## config.mk

```make
export PLATFORM = asap7
export DESIGN_NAME = shift_sequencer_flat
export DESIGN_NICKNAME = d
export VERILOG_FILES = /design/src/rtl/shift_sequencer_pkg.sv /design/src/rtl/shift_sequencer_if.sv /design/src/rtl/shift_sequencer_step.sv /design/src/rtl/shift_sequencer.sv /design/src/flat_wrapper.sv
export SDC_FILE = /design/constraint.sdc
export NUM_CORES = 1
export LEC_CHECK = 0
export CORE_ASPECT_RATIO = 1.1
export CORE_MARGIN = 1
export CORE_UTILIZATION = 25
export CORNER = BC
export DETAILED_ROUTE_END_ITERATION = 16
export DONT_BUFFER_PORTS = 1
export PLACE_DENSITY_LB_ADDON = 0.12
export SLEW_MARGIN = 20
export SYNTH_ARGS = -nofsm -noshare
export SYNTH_HDL_FRONTEND = slang
export SYNTH_HIERARCHICAL = 1
export SYNTH_MINIMUM_KEEP_SIZE = 0
export SYNTH_SLANG_ARGS = --single-unit
```

## constraint.sdc

```tcl
# times in ps, capacitances in fF
create_clock -name clk -period 340 [get_ports clk]
set_input_delay 51 -clock clk [delete_from_list [all_inputs] [get_ports clk]]
set_output_delay 51 -clock clk [all_outputs]
set_load 1 [all_outputs]
```

## src/rtl/shift_sequencer_pkg.sv

```systemverilog
// Shared constants for the MIPS shift sequencer: funct-derived op codes,
// FSM state encoding and default datapath widths.
package mips_shift_pkg;

  localparam int WIDTH_DEF = 32;
  localparam int SHW_DEF   = 5;

  localparam logic [1:0] OP_SLL = 2'b00;
  localparam logic [1:0] OP_SRL = 2'b10;
  localparam logic [1:0] OP_SRA = 2'b11;

  typedef enum logic [1:0] {
    IDLE  = 2'b00,
    SHIFT = 2'b01,
    DONE  = 2'b10
  } state_t;

endpackage

```

## src/rtl/shift_sequencer_if.sv

```systemverilog
// Request/result bundle between decode/control (master) and the shift
// sequencer (slave).
interface shift_sequencer_if
  import mips_shift_pkg::*;
#(
  parameter int WIDTH = WIDTH_DEF,
  parameter int SHW   = SHW_DEF
) ();

  logic             start;
  logic             kill;
  logic [1:0]       op;
  logic             var_sel;
  logic [SHW-1:0]   shamt;
  logic [SHW-1:0]   rs_lo;
  logic [WIDTH-1:0] data;
  logic             busy;
  logic             done;
  logic [WIDTH-1:0] result;
  logic [WIDTH-1:0] amt_ext;

  modport master (
    output start, kill, op, var_sel, shamt, rs_lo, data,
    input  busy, done, result, amt_ext
  );

  modport slave (
    input  start, kill, op, var_sel, shamt, rs_lo, data,
    output busy, done, result, amt_ext
  );

endinterface

```

## src/rtl/shift_sequencer_step.sv

```systemverilog
// One-bit shift of the accumulator; sra replicates the sign bit, the
// reserved op code behaves as srl.
module shift_step
  import mips_shift_pkg::*;
#(
  parameter int WIDTH = WIDTH_DEF
) (
  input  logic [WIDTH-1:0] acc,
  input  logic [1:0]       op,
  output logic [WIDTH-1:0] stepped
);

  always_comb begin
    stepped = {1'b0, acc[WIDTH-1:1]};
    case (op)
      OP_SLL:  stepped = {acc[WIDTH-2:0], 1'b0};
      OP_SRA:  stepped = {acc[WIDTH-1], acc[WIDTH-1:1]};
      default: ;
    endcase
  end

endmodule

```

## src/rtl/shift_sequencer.sv

```systemverilog
// Multi-cycle shift controller: latches operand and amount on start, shifts
// one bit per clock, then pulses done for one cycle with the result.
module shift_sequencer
  import mips_shift_pkg::*;
#(
  parameter int WIDTH = WIDTH_DEF,
  parameter int SHW   = SHW_DEF
) (
  input  logic               clk,
  input  logic               reset,
  shift_sequencer_if.slave   bus
);

  state_t           state_reg;
  state_t           state_next;
  logic [WIDTH-1:0] acc_reg;
  logic [WIDTH-1:0] acc_step;
  logic [WIDTH-1:0] result_reg;
  logic [SHW-1:0]   count_reg;
  logic [SHW-1:0]   amt_reg;
  logic [SHW-1:0]   amt_sel;
  logic [1:0]       op_reg;
  logic             accept;
  logic             last_step;

  assign amt_sel   = bus.var_sel ? bus.rs_lo : bus.shamt;
  assign accept    = (state_reg == IDLE) && bus.start && !bus.kill;
  assign last_step = (state_reg == SHIFT) && (count_reg == SHW'(1));

  shift_step #(.WIDTH(WIDTH)) u_step (
    .acc     (acc_reg),
    .op      (op_reg),
    .stepped (acc_step)
  );

  always_ff @(posedge clk or posedge reset) begin
    if (reset) begin
      state_reg <= IDLE;
    end else begin
      state_reg <= state_next;
    end
  end

  always_comb begin
    state_next = state_reg;
    case (state_reg)
      IDLE:    if (accept) state_next = (amt_sel == '0) ? DONE : SHIFT;
      SHIFT:   if (last_step) state_next = DONE;
      DONE:    state_next = IDLE;
      default: state_next = IDLE;
    endcase
    if (bus.kill) begin
      state_next = IDLE;
    end
  end

  // result is captured on the edge into DONE so a killed shift never
  // disturbs the previously reported value.
  always_ff @(posedge clk or posedge reset) begin
    if (reset) begin
      acc_reg    <= '0;
      result_reg <= '0;
      count_reg  <= '0;
      amt_reg    <= '0;
      op_reg     <= OP_SLL;
    end else if (accept) begin
      acc_reg   <= bus.data;
      count_reg <= amt_sel;
      amt_reg   <= amt_sel;
      op_reg    <= bus.op;
      if (amt_sel == '0) begin
        result_reg <= bus.data;
      end
    end else if ((state_reg == SHIFT) && !bus.kill) begin
      acc_reg   <= acc_step;
      count_reg <= count_reg - SHW'(1);
      if (last_step) begin
        result_reg <= acc_step;
      end
    end
  end

  assign bus.busy    = (state_reg != IDLE);
  assign bus.done    = (state_reg == DONE);
  assign bus.result  = result_reg;
  assign bus.amt_ext = {{(WIDTH-SHW){1'b0}}, amt_reg};

endmodule
```

## src/flat_wrapper.sv

```systemverilog
// flat-port wrapper written by rule: the top's interface ports become plain ports
module shift_sequencer_flat import mips_shift_pkg::*;
#(
  parameter int WIDTH = WIDTH_DEF,
  parameter int SHW   = SHW_DEF
)
  (clk, reset, bus_start, bus_kill, bus_op, bus_var_sel, bus_shamt, bus_rs_lo, bus_data, bus_busy, bus_done, bus_result, bus_amt_ext);
  shift_sequencer_if #(.WIDTH(WIDTH), .SHW(SHW)) bus_i ();
  input  logic clk;
  input  logic reset;
  input wire logic [$bits(bus_i.start)-1:0] bus_start;
  input wire logic [$bits(bus_i.kill)-1:0] bus_kill;
  input wire logic [$bits(bus_i.op)-1:0] bus_op;
  input wire logic [$bits(bus_i.var_sel)-1:0] bus_var_sel;
  input wire logic [$bits(bus_i.shamt)-1:0] bus_shamt;
  input wire logic [$bits(bus_i.rs_lo)-1:0] bus_rs_lo;
  input wire logic [$bits(bus_i.data)-1:0] bus_data;
  output wire logic [$bits(bus_i.busy)-1:0] bus_busy;
  output wire logic [$bits(bus_i.done)-1:0] bus_done;
  output wire logic [$bits(bus_i.result)-1:0] bus_result;
  output wire logic [$bits(bus_i.amt_ext)-1:0] bus_amt_ext;
  assign bus_i.start = bus_start;
  assign bus_i.kill = bus_kill;
  assign bus_i.op = bus_op;
  assign bus_i.var_sel = bus_var_sel;
  assign bus_i.shamt = bus_shamt;
  assign bus_i.rs_lo = bus_rs_lo;
  assign bus_i.data = bus_data;
  assign bus_busy = bus_i.busy;
  assign bus_done = bus_i.done;
  assign bus_result = bus_i.result;
  assign bus_amt_ext = bus_i.amt_ext;
  shift_sequencer #(.WIDTH(WIDTH), .SHW(SHW)) u_core (.clk(clk), .reset(reset), .bus(bus_i));
endmodule
```

Word level (Yosys, flattened, before mapping)

Index checks and enable logic that the tools add are counted.
Widths: inputs -> output; s select.

Logic and storage cells: 42
Output and inout port bits: 66
Flip-flop bits (word level): 78
Input port bits: 49

Reduce and logical (&&, ||, !) cells: 13
Equal/unequal tests: 7
Muxes and demuxes: 15
Add/subtract/negate cells: 1

Operators with widths:

| cell                | number |
|---|---|
| $mux 32             | 6 |
| $pmux 32 s2         | 1 |
| $mux 5              | 3 |
| $mux 2              | 4 |
| $ne 3x2->1 const B  | 2 |
| $reduce_bool 2->1   | 3 |
| $eq 5x1->1 const B  | 1 |
| $logic_not 5->1     | 1 |
| $sub 5x1->5 const B | 1 |
| $eq 2x2->1 const B  | 2 |
| $logic_and 1x1->1   | 4 |
| $logic_not 2->1     | 2 |
| $pmux 2 s2          | 1 |
| $reduce_and 3->1    | 1 |
| $eq 2x1->1 const B  | 1 |
| $ne 2x2->1 const B  | 1 |
| $reduce_and 2->1    | 1 |
| $logic_not 1->1     | 1 |

Logic depth before layout (Yosys ltp)

Gate-level depths: netlist (run 1).

Word-level depth: 6
Mapped depth: 8
Mapped depth without buffers: 6

Hierarchy

The synthesis (run 1) kept the hierarchy.

Modules (own cells, without submodules):

| module          | sequential area each (um2) | instances | area an instance (um2) | cells an instance |
|---|---|---|---|---|
| shift_sequencer | 29.568                     | 1         | 63.438                 | 465 |
| shift_step      | 0.000                      | 1         | 7.654                  | 74 |

Worst setup path before layout (run 1)

Ideal clock, no wire load.

Path kind: reg-to-reg
From: register u_core.state_reg[0]
To: register u_core.result_reg[0], in the netlist u_core/bus.result[0]
Clock period less this slack: 195.1 ps
Arrival: 180.0 ps
Required time: 324.9 ps
Stages on the path, launching flop included: 8
Path slack: 144.9 ps
Path buffers: 2
Cells stage by stage: DFFASRHQNx1 > INVx2 > OR4x1 > AO221x1 > BUFx3 > AND2x4 > BUFx6f > AOI21x1

Cells in the longest elaborated chain, start to end: 5
Elaborated cells on any way between the ends: 11
Those cells by class: eq/ne (2); mux (1); reduce/logical (8)

Ends and longest elaborated chain:

| element                                                   | RTL line              | text |
|---|---|---|
| from (decl)                                               | shift_sequencer.sv:14 | `state_t state_reg;` |
| from (signal assigned)                                    | shift_sequencer.sv:40 | `state_reg <= state_next;` |
| $logic_not 2->1                                           | shift_sequencer.sv:27 | `assign accept = (state_reg == IDLE) && bus.start && !bus.kill;` |
| $logic_and 1x1->1 (2 in a row)                            | shift_sequencer.sv:27 |  |
| $ne 2x2->1 (no line) or $reduce_bool 2->1 (tied branches) | --                    |  |
| $reduce_and 3->1 (no line)                                | --                    |  |
| to (signal assigned)                                      | shift_sequencer.sv:72 | `result_reg <= bus.data;` |
| to (signal assigned)                                      | shift_sequencer.sv:78 | `result_reg <= acc_step;` |
| to (decl)                                                 | shift_sequencer.sv:18 | `logic [WIDTH-1:0] result_reg;` |

Parallel ways exist; a longest one is shown, timed or not.
A chain may end at the register's enable or synchronous reset.

Worst setup path in the final report (run 1)

From: register u_core.state_reg[0]
To: register u_core.acc_reg[3]

Cells in the longest elaborated chain, start to end: 4
Elaborated cells on any way between the ends: 7
Those cells by class: eq/ne (1); mux (1); reduce/logical (5)

Ends and longest elaborated chain:

| element                                      | RTL line              | text |
|---|---|---|
| $logic_not 2->1                              | shift_sequencer.sv:27 |  |
| $logic_and 1x1->1 (2 in a row)               | shift_sequencer.sv:27 |  |
| $mux 32 or $reduce_bool 2->1 (tied branches) | --                    |  |
| to (signal assigned)                         | shift_sequencer.sv:67 | `acc_reg <= bus.data;` |
| to (signal assigned)                         | shift_sequencer.sv:75 | `acc_reg <= acc_step;` |
| to (decl)                                    | shift_sequencer.sv:16 | `logic [WIDTH-1:0] acc_reg;` |

Parallel ways exist; a longest one is shown, timed or not.

==> results.yml, run 1 <==
placement:
  place_congestion: 0.527
  dp.final_hpwl_mm: 1.14
  portBuffers: 0
  pre_cts_ws_ps: 108
layout:
  n_fill_cell: 1369
  drive_gt1_frac: 0.381
  area_growth_pct: 10.9
  multi_input_comb_area_um2: 32.4
  mostFrequentLayoutCells: "79 x INVx1, 78 x DFFASRHQNx1, 78 x TIEHIx1"
  mostFrequentLayoutCell: "INVx1"
  regArea_um2: 29.6
  nets: 676
  n_antenna_cell: 0
synth:
  synthesis.area_um2: 71.1
  syn_inst: 539
  synth_seq_area_share: 0.416
  ys_types: 30
  synth_warnings: 34
  synth_top_area_share: 0.416
  yosys_register_bits: 78
  syn_area_per_cell_um2: 0.132
  synth_area_leaders: "DFFASRHQNx1 42%, OA21x2 10%, AND2x2 8.9%, OAI22x1 6.6%, AOI21x1 5.3%"
  async_flop_share: 1.00
  yosys.area.top_type: "DFFASRHQNx1"
  synthFlopType: "DFFASRHQNx1"
timing:
  setup_ws_ps: 102
  slew_headroom: 0.615
  finalCritPeriodShare: 0.700
  finalMaxSlewViolations: 0
  fin_skew_ps: 3.20
  tns_ps: 0
  setup_viol_count_final: 0
  tightest_slew_ps: 123
  rsz0062_at_grt: "no"
  layout_min_cycle_time_ps: 238
  clock.fmax_ghz: 4.20
  hold_viol_final: 0
power_and_ir_drop:
  ir_drop_uv: 3570
  powerDensity_nw_per_um2: 21300
  leakagePower_nw: 37.9
  power_mw: 1.68
routing:
  vias: 4976
  wl_m2_um: 717
  first_pass_iters: 3
  dr_wl_m3_um: 818
  wl_m4_um: 131
  wl_mm: 1.74
  wire_per_inst_um: 2.29
  dr.first_iter.drc_count: 109
  vias_per_cell: 6.53
  route.detailed.drc: 0
  final_antenna_net_count: 0
worst_setup_path:
  worst_path_max_delay_cell: "DFFASRHQNx1"
  path_cells: "INVx2 -> AND3x1 -> BUFx3 -> AND2x2 -> OR3x1 -> OA21x2"
  crit_path_start_kind: "flip-flop"
  cp-end-kind: "flip-flop"
  cpPeakStageDelay_ps: 58
  crit_path_max_fanout: 20
  worstPathRequired_ps: 374
  arrival_ps: 272
  rrSetupSlack_ps: 102
  critPathKind: "reg -> reg"
  reg2reg_depth: 6
worst_hold_path:
  hp-class: "in -> reg"
  min_path_cells: 2
clock_tree:
  cts_buffers: 9
  clock-sinks: 78
  cts_hold_buf: 5
  post_cts_resized: 0
  clock_path_buffers: 2
  postCtsSetupBuffers: 0
  htree_levels: 3
  worstSkewPairLatency_ps: 48
  cts.root.buffer_cell: "BUFx4"
  clk_pin_slew_ps: 19
  cts_tree: "done"
global_routing:
  grt_pass1_wl_mm: 2.55
  grt_pass1_vias: 4564
  grt_max_degree: 79
  grt_overflow_total: 0
  grt_usage: 0.0584
floorplan:
  num_rows: 65
  floorplan.initialDensity: 0.253
  chipWidth_um: 18.1
  design.core.area_um2: 281
  dieArea_um2: 356
  ios: 115
  dieHeight_um: 19.7
run_status:
  outcome: "finished clean"
flow_run:
  maxCapViolations: 0
power by group:
group          switching [mW]  internal (mW)  total [mW]  leakage [nW]
registers              0.0946          0.570       0.664          9.37
clock network           0.127          0.129       0.256          1.51
logic                   0.352          0.409       0.761          27.0
worst paths after layout:
check,start,to
worst min-delay path,bus_data[30],u_core/bus.result[30]
max in group asynchronous,reset,u_core/acc_reg[26]
worst min register to register,u_core/bus.result[2],u_core/bus.result[2]
worst max-delay path,u_core/state_reg[0],u_core/acc_reg[3]
min in group asynchronous,reset,u_core/bus.result[6]
worst max register to register,u_core/state_reg[0],u_core/acc_reg[3]
cell usage after synthesis, types with 2 or more instances:
library cell / instances
INVx1: 80
OA21x2: 71
AND2x2: 72
AO221x1: 4
OR3x1: 36
NAND2x1: 2
AND3x1: 2
AO21x2: 28
AO21x1: 9
OAI22x1: 32
AOI21x1: 32
BUFx3: 15
BUFx2: 41
OR2x2: 9
DFFASRHQNx1: 78
OR4x1: 3
BUFx6f: 7
AND4x1: 4
AO22x1: 2
INVx2: 2
metrics by stage:
step / std cells / hold WS, ps / util / cell area, µm²
final: 762 / 3.02 / 0.280 / 78.8
after floorplan: 642 / 38.1 / - / 75.6
after global routing: 762 / 0.0211 / 0.280 / 78.8
after global placement: 719 / 39.2 / 0.266 / 75.0
after detailed placement: 719 / 39.4 / 0.266 / 75.0
after CTS: 740 / 0.146 / 0.274 / 77.2
metal layers:
layer / global-route usage / share of wire
M6: 0 / 0
M7: 0 / 0
M5: 0.0242 / 0.043
M2: 0.132 / 0.41
M4: 0.0194 / 0.075
M3: 0.111 / 0.47
layout make-up:
cell class	instances	share of cell area
Sequential cell	78	0.375
Tie cell	105	0.0582
Clock buffer	14	0.0222
Tap cell	130	0.0481
Timing Repair Buffer	38	0.0379
Multi-Input combinational cell	313	0.411
Inverter	82	0.0460
Clock inverter	2	0.00185
kinds of logic (layout without fill, tap and decap cells):
family | after synthesis | count (layout) | share of synthesized area
and+or+nand+nor | 132 | 132 | 0.167
AOI/OAI and AO/OA | 181 | 181 | 0.289
DFF | 78 | 78 | 0.416
buffers and inverters | 146 | 136 | 0.127
other | 2 | 105 | 0.00123
critical path: cells and delay by family, from the launching register on:
family	cells	cell delay (ps)
AOI/OAI and AO/OA	1	16
buffers and inverters	2	47
DFF	1	58
and+or+nand+nor	3	88
Power figures use the tool's default switching activity.
==> inputs of run 2 (changes only) <==
Clock period 340 ps to 240 ps, I/O delays scaled along.
==> run 2 against run 1 <==
  * Clock power rose by 38%
  * Utilization rose by 0.99 points
  * Worst setup slack got worse by 75 ps
  * Cell area rose by 3.6%
  * Flip-flop and latch count did not move
  * Sequential share of layout area fell by 1.3 points
  * Count of clock-buffer cells in the layout did not move
==> results.yml, run 2 (synthesized netlist as in run 1, its figures left out) <==
routing:
  dr.first_iter.drc_count: 97
  wl_m4_um: 116
  vias: 5067
  route.detailed.drc: 0
  vias_per_cell: 6.34
  first_pass_iters: 2
  dr_wl_m3_um: 858
  wl_mm: 1.79
  final_antenna_net_count: 0
  wire_per_inst_um: 2.23
  wl_m2_um: 733
layout:
  mostFrequentLayoutCell: "INVx1"
  drive_gt1_frac: 0.416
  nets: 713
  mostFrequentLayoutCells: "79 x INVx1, 78 x DFFASRHQNx1, 78 x TIEHIx1"
  final_cells: 799
  n_fill_cell: 1400
  n_antenna_cell: 0
  area_growth_pct: 14.8
worst_setup_path:
  reg2reg_depth: 7
  rrSetupSlack_ps: 26
  worst_path_max_delay_cell: "DFFASRHQNx1"
  crit_path_max_fanout: 18
  r2r_start: "u_core/state_reg[1]"
  worstPathRequired_ps: 284
  crit_path_start_kind: "flip-flop"
  critPathKind: "reg -> reg"
  r2r_end: "u_core/bus.result[16]"
  path_cells: "INVx1 -> OR4x1 -> AO221x1 -> BUFx3 -> OAI22x1 -> BUFx2 -> AOI21x1"
  arrival_ps: 258
  cp-end-kind: "flip-flop"
  cpPeakStageDelay_ps: 53
timing:
  hold_viol_final: 0
  finalCritPeriodShare: 0.890
  fin_skew_ps: 4.22
  setup_viol_count_final: 0
  tns_ps: 0
  finalMaxSlewViolations: 0
  rsz0062_at_grt: "no"
  layout_min_cycle_time_ps: 214
  clock.fmax_ghz: 4.68
  tightest_slew_ps: 125
  slew_headroom: 0.609
power_and_ir_drop:
  power_mw: 2.39
  leakagePower_nw: 40.0
  powerDensity_nw_per_um2: 29300
  ir_drop_uv: 6530
worst_hold_path:
  hold_end: "u_core/bus.result[20]"
  min_path_cells: 3
  hold_start: "bus_data[20]"
  hp-class: "in -> reg"
floorplan:
  floorplan.initialDensity: 0.253
  dieArea_um2: 356
  num_rows: 65
  dieHeight_um: 19.7
  chipWidth_um: 18.1
  ios: 115
  design.core.area_um2: 281
placement:
  place_inst: 720
  dp.final_hpwl_mm: 1.16
  place_congestion: 0.527
  portBuffers: 0
global_routing:
  grt_pass1_vias: 4836
  grt_overflow_total: 0
  grt_pass1_wl_mm: 2.69
  grt_max_degree: 79
  grt_usage: 0.0608
clock_tree:
  clock-sinks: 78
  htree_levels: 3
  clk_pin_slew_ps: 20
  cts_buffers: 9
  worstSkewPairLatency_ps: 49
  cts_tree: "done"
  cts.root.buffer_cell: "BUFx4"
  clock_path_buffers: 2
flow_run:
  maxCapViolations: 0
run_status:
  outcome: "finished clean"
run 2: area by class of cell:
| type | instances | area, µm² | share of cell area |
|---|---|---|---|
| Tap cell | 130 | 3.79 | 0.0464 |
| Multi-Input combinational cell | 313 | 32.4 | 0.397 |
| Clock inverter | 2 | 0.160 | 0.00196 |
| Inverter | 82 | 3.63 | 0.0445 |
| Timing Repair Buffer | 75 | 5.88 | 0.0720 |
| Clock buffer | 14 | 1.65 | 0.0202 |
| Tie cell | 105 | 4.59 | 0.0563 |
| Sequential cell | 78 | 29.6 | 0.362 |
run 2: how the worst max path moves through the flow:
stage	start	to	slack [ps]	depth (start not counted)
floorplan	u_core/state_reg[0]	u_core/bus.result[0]	45	7
finish	u_core/state_reg[1]	u_core/bus.result[16]	26	7
detailed placement	u_core/state_reg[0]	u_core/bus.result[26]	36	5
global placement	u_core/state_reg[0]	u_core/bus.result[15]	38	5
CTS	u_core/state_reg[1]	u_core/bus.result[16]	28	7
global route	u_core/state_reg[1]	u_core/bus.result[16]	21	7
run 2: where the power goes:
| part | internal [mW] | total [mW] | switching [mW] |
|---|---|---|---|
| sequential | 0.807 | 0.942 | 0.136 |
| combinational | 0.589 | 1.09 | 0.506 |
| clock | 0.170 | 0.352 | 0.181 |
| total | 1.57 | 2.39 | 0.823 |
run 2: stage by stage:
stage                     area (µm²)  setup slack, ps   util  hold slack (ps)
after detailed placement        75.2             36.0  0.267             39.7
after CTS                       80.4             28.2  0.286          0.00570
after global routing            81.6             21.0  0.290           0.0366
after global placement          75.2             38.5  0.267             39.4
after floorplan                 75.6             44.9      -             38.1
final                           81.6             26.5  0.290             2.17
run 2: routing by layer:
layer / share of wire / vias up / track usage
M2: 0.41 / 2872 / 0.139
M3: 0.48 / 224 / 0.120
M1: - / 1899 / -
M5: 0.043 / 0 / 0.0187
M4: 0.065 / 72 / 0.0186
M7: 0 / - / 0
M6: 0 / 0 / 0
run 2: what timing repair did:
action	in CTS	in global routing
setup buffers	0	0
hold buffers	46	17
hold endpoints to repair	67	21
resized for setup	0	0
run 2: critical path, delay by kind of cell, from the launching register on:
kind | cells | cell delay (ps)
DFF | 1 | 53
buffers and inverters | 3 | 64
AOI/OAI and AO/OA | 3 | 53
and+or+nand+nor | 1 | 31
==> inputs of run 3 (changes only) <==
Settings changed: ABC_CLOCK_PERIOD_IN_PS set to 270, CORE_ASPECT_RATIO 1.1 to 1.75.
Clock period 240 ps to 270 ps, I/O delays scaled along.
==> run 3 against run 2 <==
  * Routed wire length shrank 0.50%
  * Clock power rose by 22%
  * First-iteration DRC count up 11%
  * Hold slack improved by 1.9 ps
  * Sequential power decreased by 11%
  * Combinational power shrank 11%
  * Utilization decreased by 0.087 points
  * Sequential share of layout area increased by 0.18 points
  * Critical path type unchanged
==> results.yml, run 3 (synthesized netlist as in run 1, its figures left out) <==
worst_setup_path:
  cpPeakStageDelay_ps: 56
  path_cells: "INVx2 -> OR4x1 -> AO221x1 -> AND2x4 -> AOI21x1"
  r2r_start: "u_core/state_reg[0]"
  critPathKind: "reg -> reg"
  worstPathRequired_ps: 297
  cp-end-kind: "flip-flop"
  critPathLaunch: "u_core/state_reg[0]"
  worst_path_max_delay_cell: "DFFASRHQNx1"
  reg2reg_depth: 5
  crit_path_max_fanout: 33
  crit_path_start_kind: "flip-flop"
  crit_path_end: "u_core/bus.result[0]"
  r2r_end: "u_core/bus.result[0]"
  rrSetupSlack_ps: 36
  arrival_ps: 261
routing:
  wl_mm: 1.78
  wl_m4_um: 179
  dr.first_iter.drc_count: 108
  vias_per_cell: 6.20
  top_layer: "M5"
  route.detailed.drc: 0
  wire_per_inst_um: 2.21
  first_pass_iters: 4
  wl_m2_um: 687
  vias: 4982
  final_antenna_net_count: 0
  dr_wl_m3_um: 848
layout:
  mostFrequentLayoutCell: "INVx1"
  area_growth_pct: 14.3
  multi_input_comb_area_um2: 32.4
  nets: 683
  final_cells: 803
  mostFrequentLayoutCells: "79 x INVx1, 78 x DFFASRHQNx1, 78 x TIEHIx1"
  final_util: 0.289
  drive_gt1_frac: 0.388
  n_antenna_cell: 0
  n_fill_cell: 1367
  regArea_um2: 29.6
timing:
  finalCritPeriodShare: 0.867
  tns_ps: 0
  fin_skew_ps: 2.64
  clock.fmax_ghz: 4.27
  tightest_slew_ps: 116
  finalMaxSlewViolations: 0
  setup_viol_count_final: 0
  hold_viol_final: 0
  slew_headroom: 0.637
  rsz0062_at_grt: "no"
  layout_min_cycle_time_ps: 234
clock_tree:
  post_cts_resized: 0
  htree_levels: 3
  postCtsSetupBuffers: 0
  clock_path_buffers: 2
  clk_pin_slew_ps: 14
  clock-sinks: 78
  cts.root.buffer_cell: "BUFx8"
  cts_buffers: 9
  worstSkewPairLatency_ps: 43
  cts_tree: "done"
placement:
  portBuffers: 0
  place_inst: 755
  place_congestion: 0.528
  dp.final_hpwl_mm: 1.22
power_and_ir_drop:
  powerDensity_nw_per_um2: 27500
  leakagePower_nw: 39.2
  ir_drop_uv: 4800
  power_mw: 2.23
floorplan:
  chipWidth_um: 14.7
  ios: 115
  num_rows: 82
  design.core.area_um2: 281
  dieHeight_um: 24.3
  dieArea_um2: 358
  floorplan.initialDensity: 0.253
global_routing:
  grt_usage: 0.0623
  grt_pass1_wl_mm: 2.71
  grt_overflow_total: 0
  grt_max_degree: 79
  grt_pass1_vias: 4904
worst_hold_path:
  hp-class: "in -> reg"
  hold_start: "bus_data[25]"
flow_run:
  maxCapViolations: 0
run_status:
  outcome: "finished clean"
==> run 3: cell count changes in the layout (fill, tap and decap cells not counted) <==
cell,before,now
BUFx2,65,33
BUFx4,9,0
BUFx8,2,11
BUFx3,8,12
BUFx6f,4,1
BUFx12,1,3
INVx4,1,0
==> run 3: what timing repair did <==
action                                 4_1_cts  5_1_grt
setup endpoints to repair                    0        0
hold buffers                                32        0
endpoints found under the hold margin       63        0
==> run 3: through the flow <==
step / hold slack, ps / cell area (µm²) / worst slack [ps]
floorplan: 38.1 / 75.6 / 74.9
global placement: 39.4 / 76.2 / 46.0
detailed placement: 39.5 / 76.2 / 40.5
CTS: 2.59 / 81.3 / 38.0
global route: 2.05 / 81.3 / 27.3
finish: 4.07 / 81.3 / 35.8
==> run 3: worst min-delay path by stage <==
stage / to / slack [ps] / depth (start not counted)
6_report: u_core/bus.result[25] / 4 / 2
5_1_grt: u_core/bus.result[25] / 2 / 2
4_1_cts: u_core/bus.result[25] / 3 / 2
3_5_place_dp: u_core/bus.result[5] / 40 / 1
3_3_place_gp: u_core/bus.result[21] / 39 / 1
2_1_floorplan: u_core/bus.result[0] / 38 / 1
==> run 3: layout make-up <==
type,count,share of cell area
clock buffer,15,0.0332
clock inverter,1,0.000897
inverter,82,0.0447
multi-input combinational,313,0.399
sequential,78,0.364
tap,164,0.0589
tie,105,0.0565
timing repair buffer,45,0.0434
==> run 3: per-layer routing <==
layer  vias to the layer above  GRT usage
M5                           0     0.0247
M7                           -          0
M3                         253      0.121
M4                          44     0.0252
M6                           0          0
M1                        1839          -
M2                        2846      0.135
==> run 3: power breakdown <==
part	total (mW)	leakage, nW	switching [mW]	internal, mW
Clock	0.428	2.45	0.164	0.264
Combinational	0.966	27.4	0.450	0.516
Sequential	0.841	9.37	0.120	0.721
Total	2.23	39.2	0.734	1.50
==> run 3: worst max-delay path: cells and delay by family, from the launching register on <==
family          cells  cell delay [ps]
flops               1               56
buf+inv             1                9
compound gates      2               54
simple gates        2               80
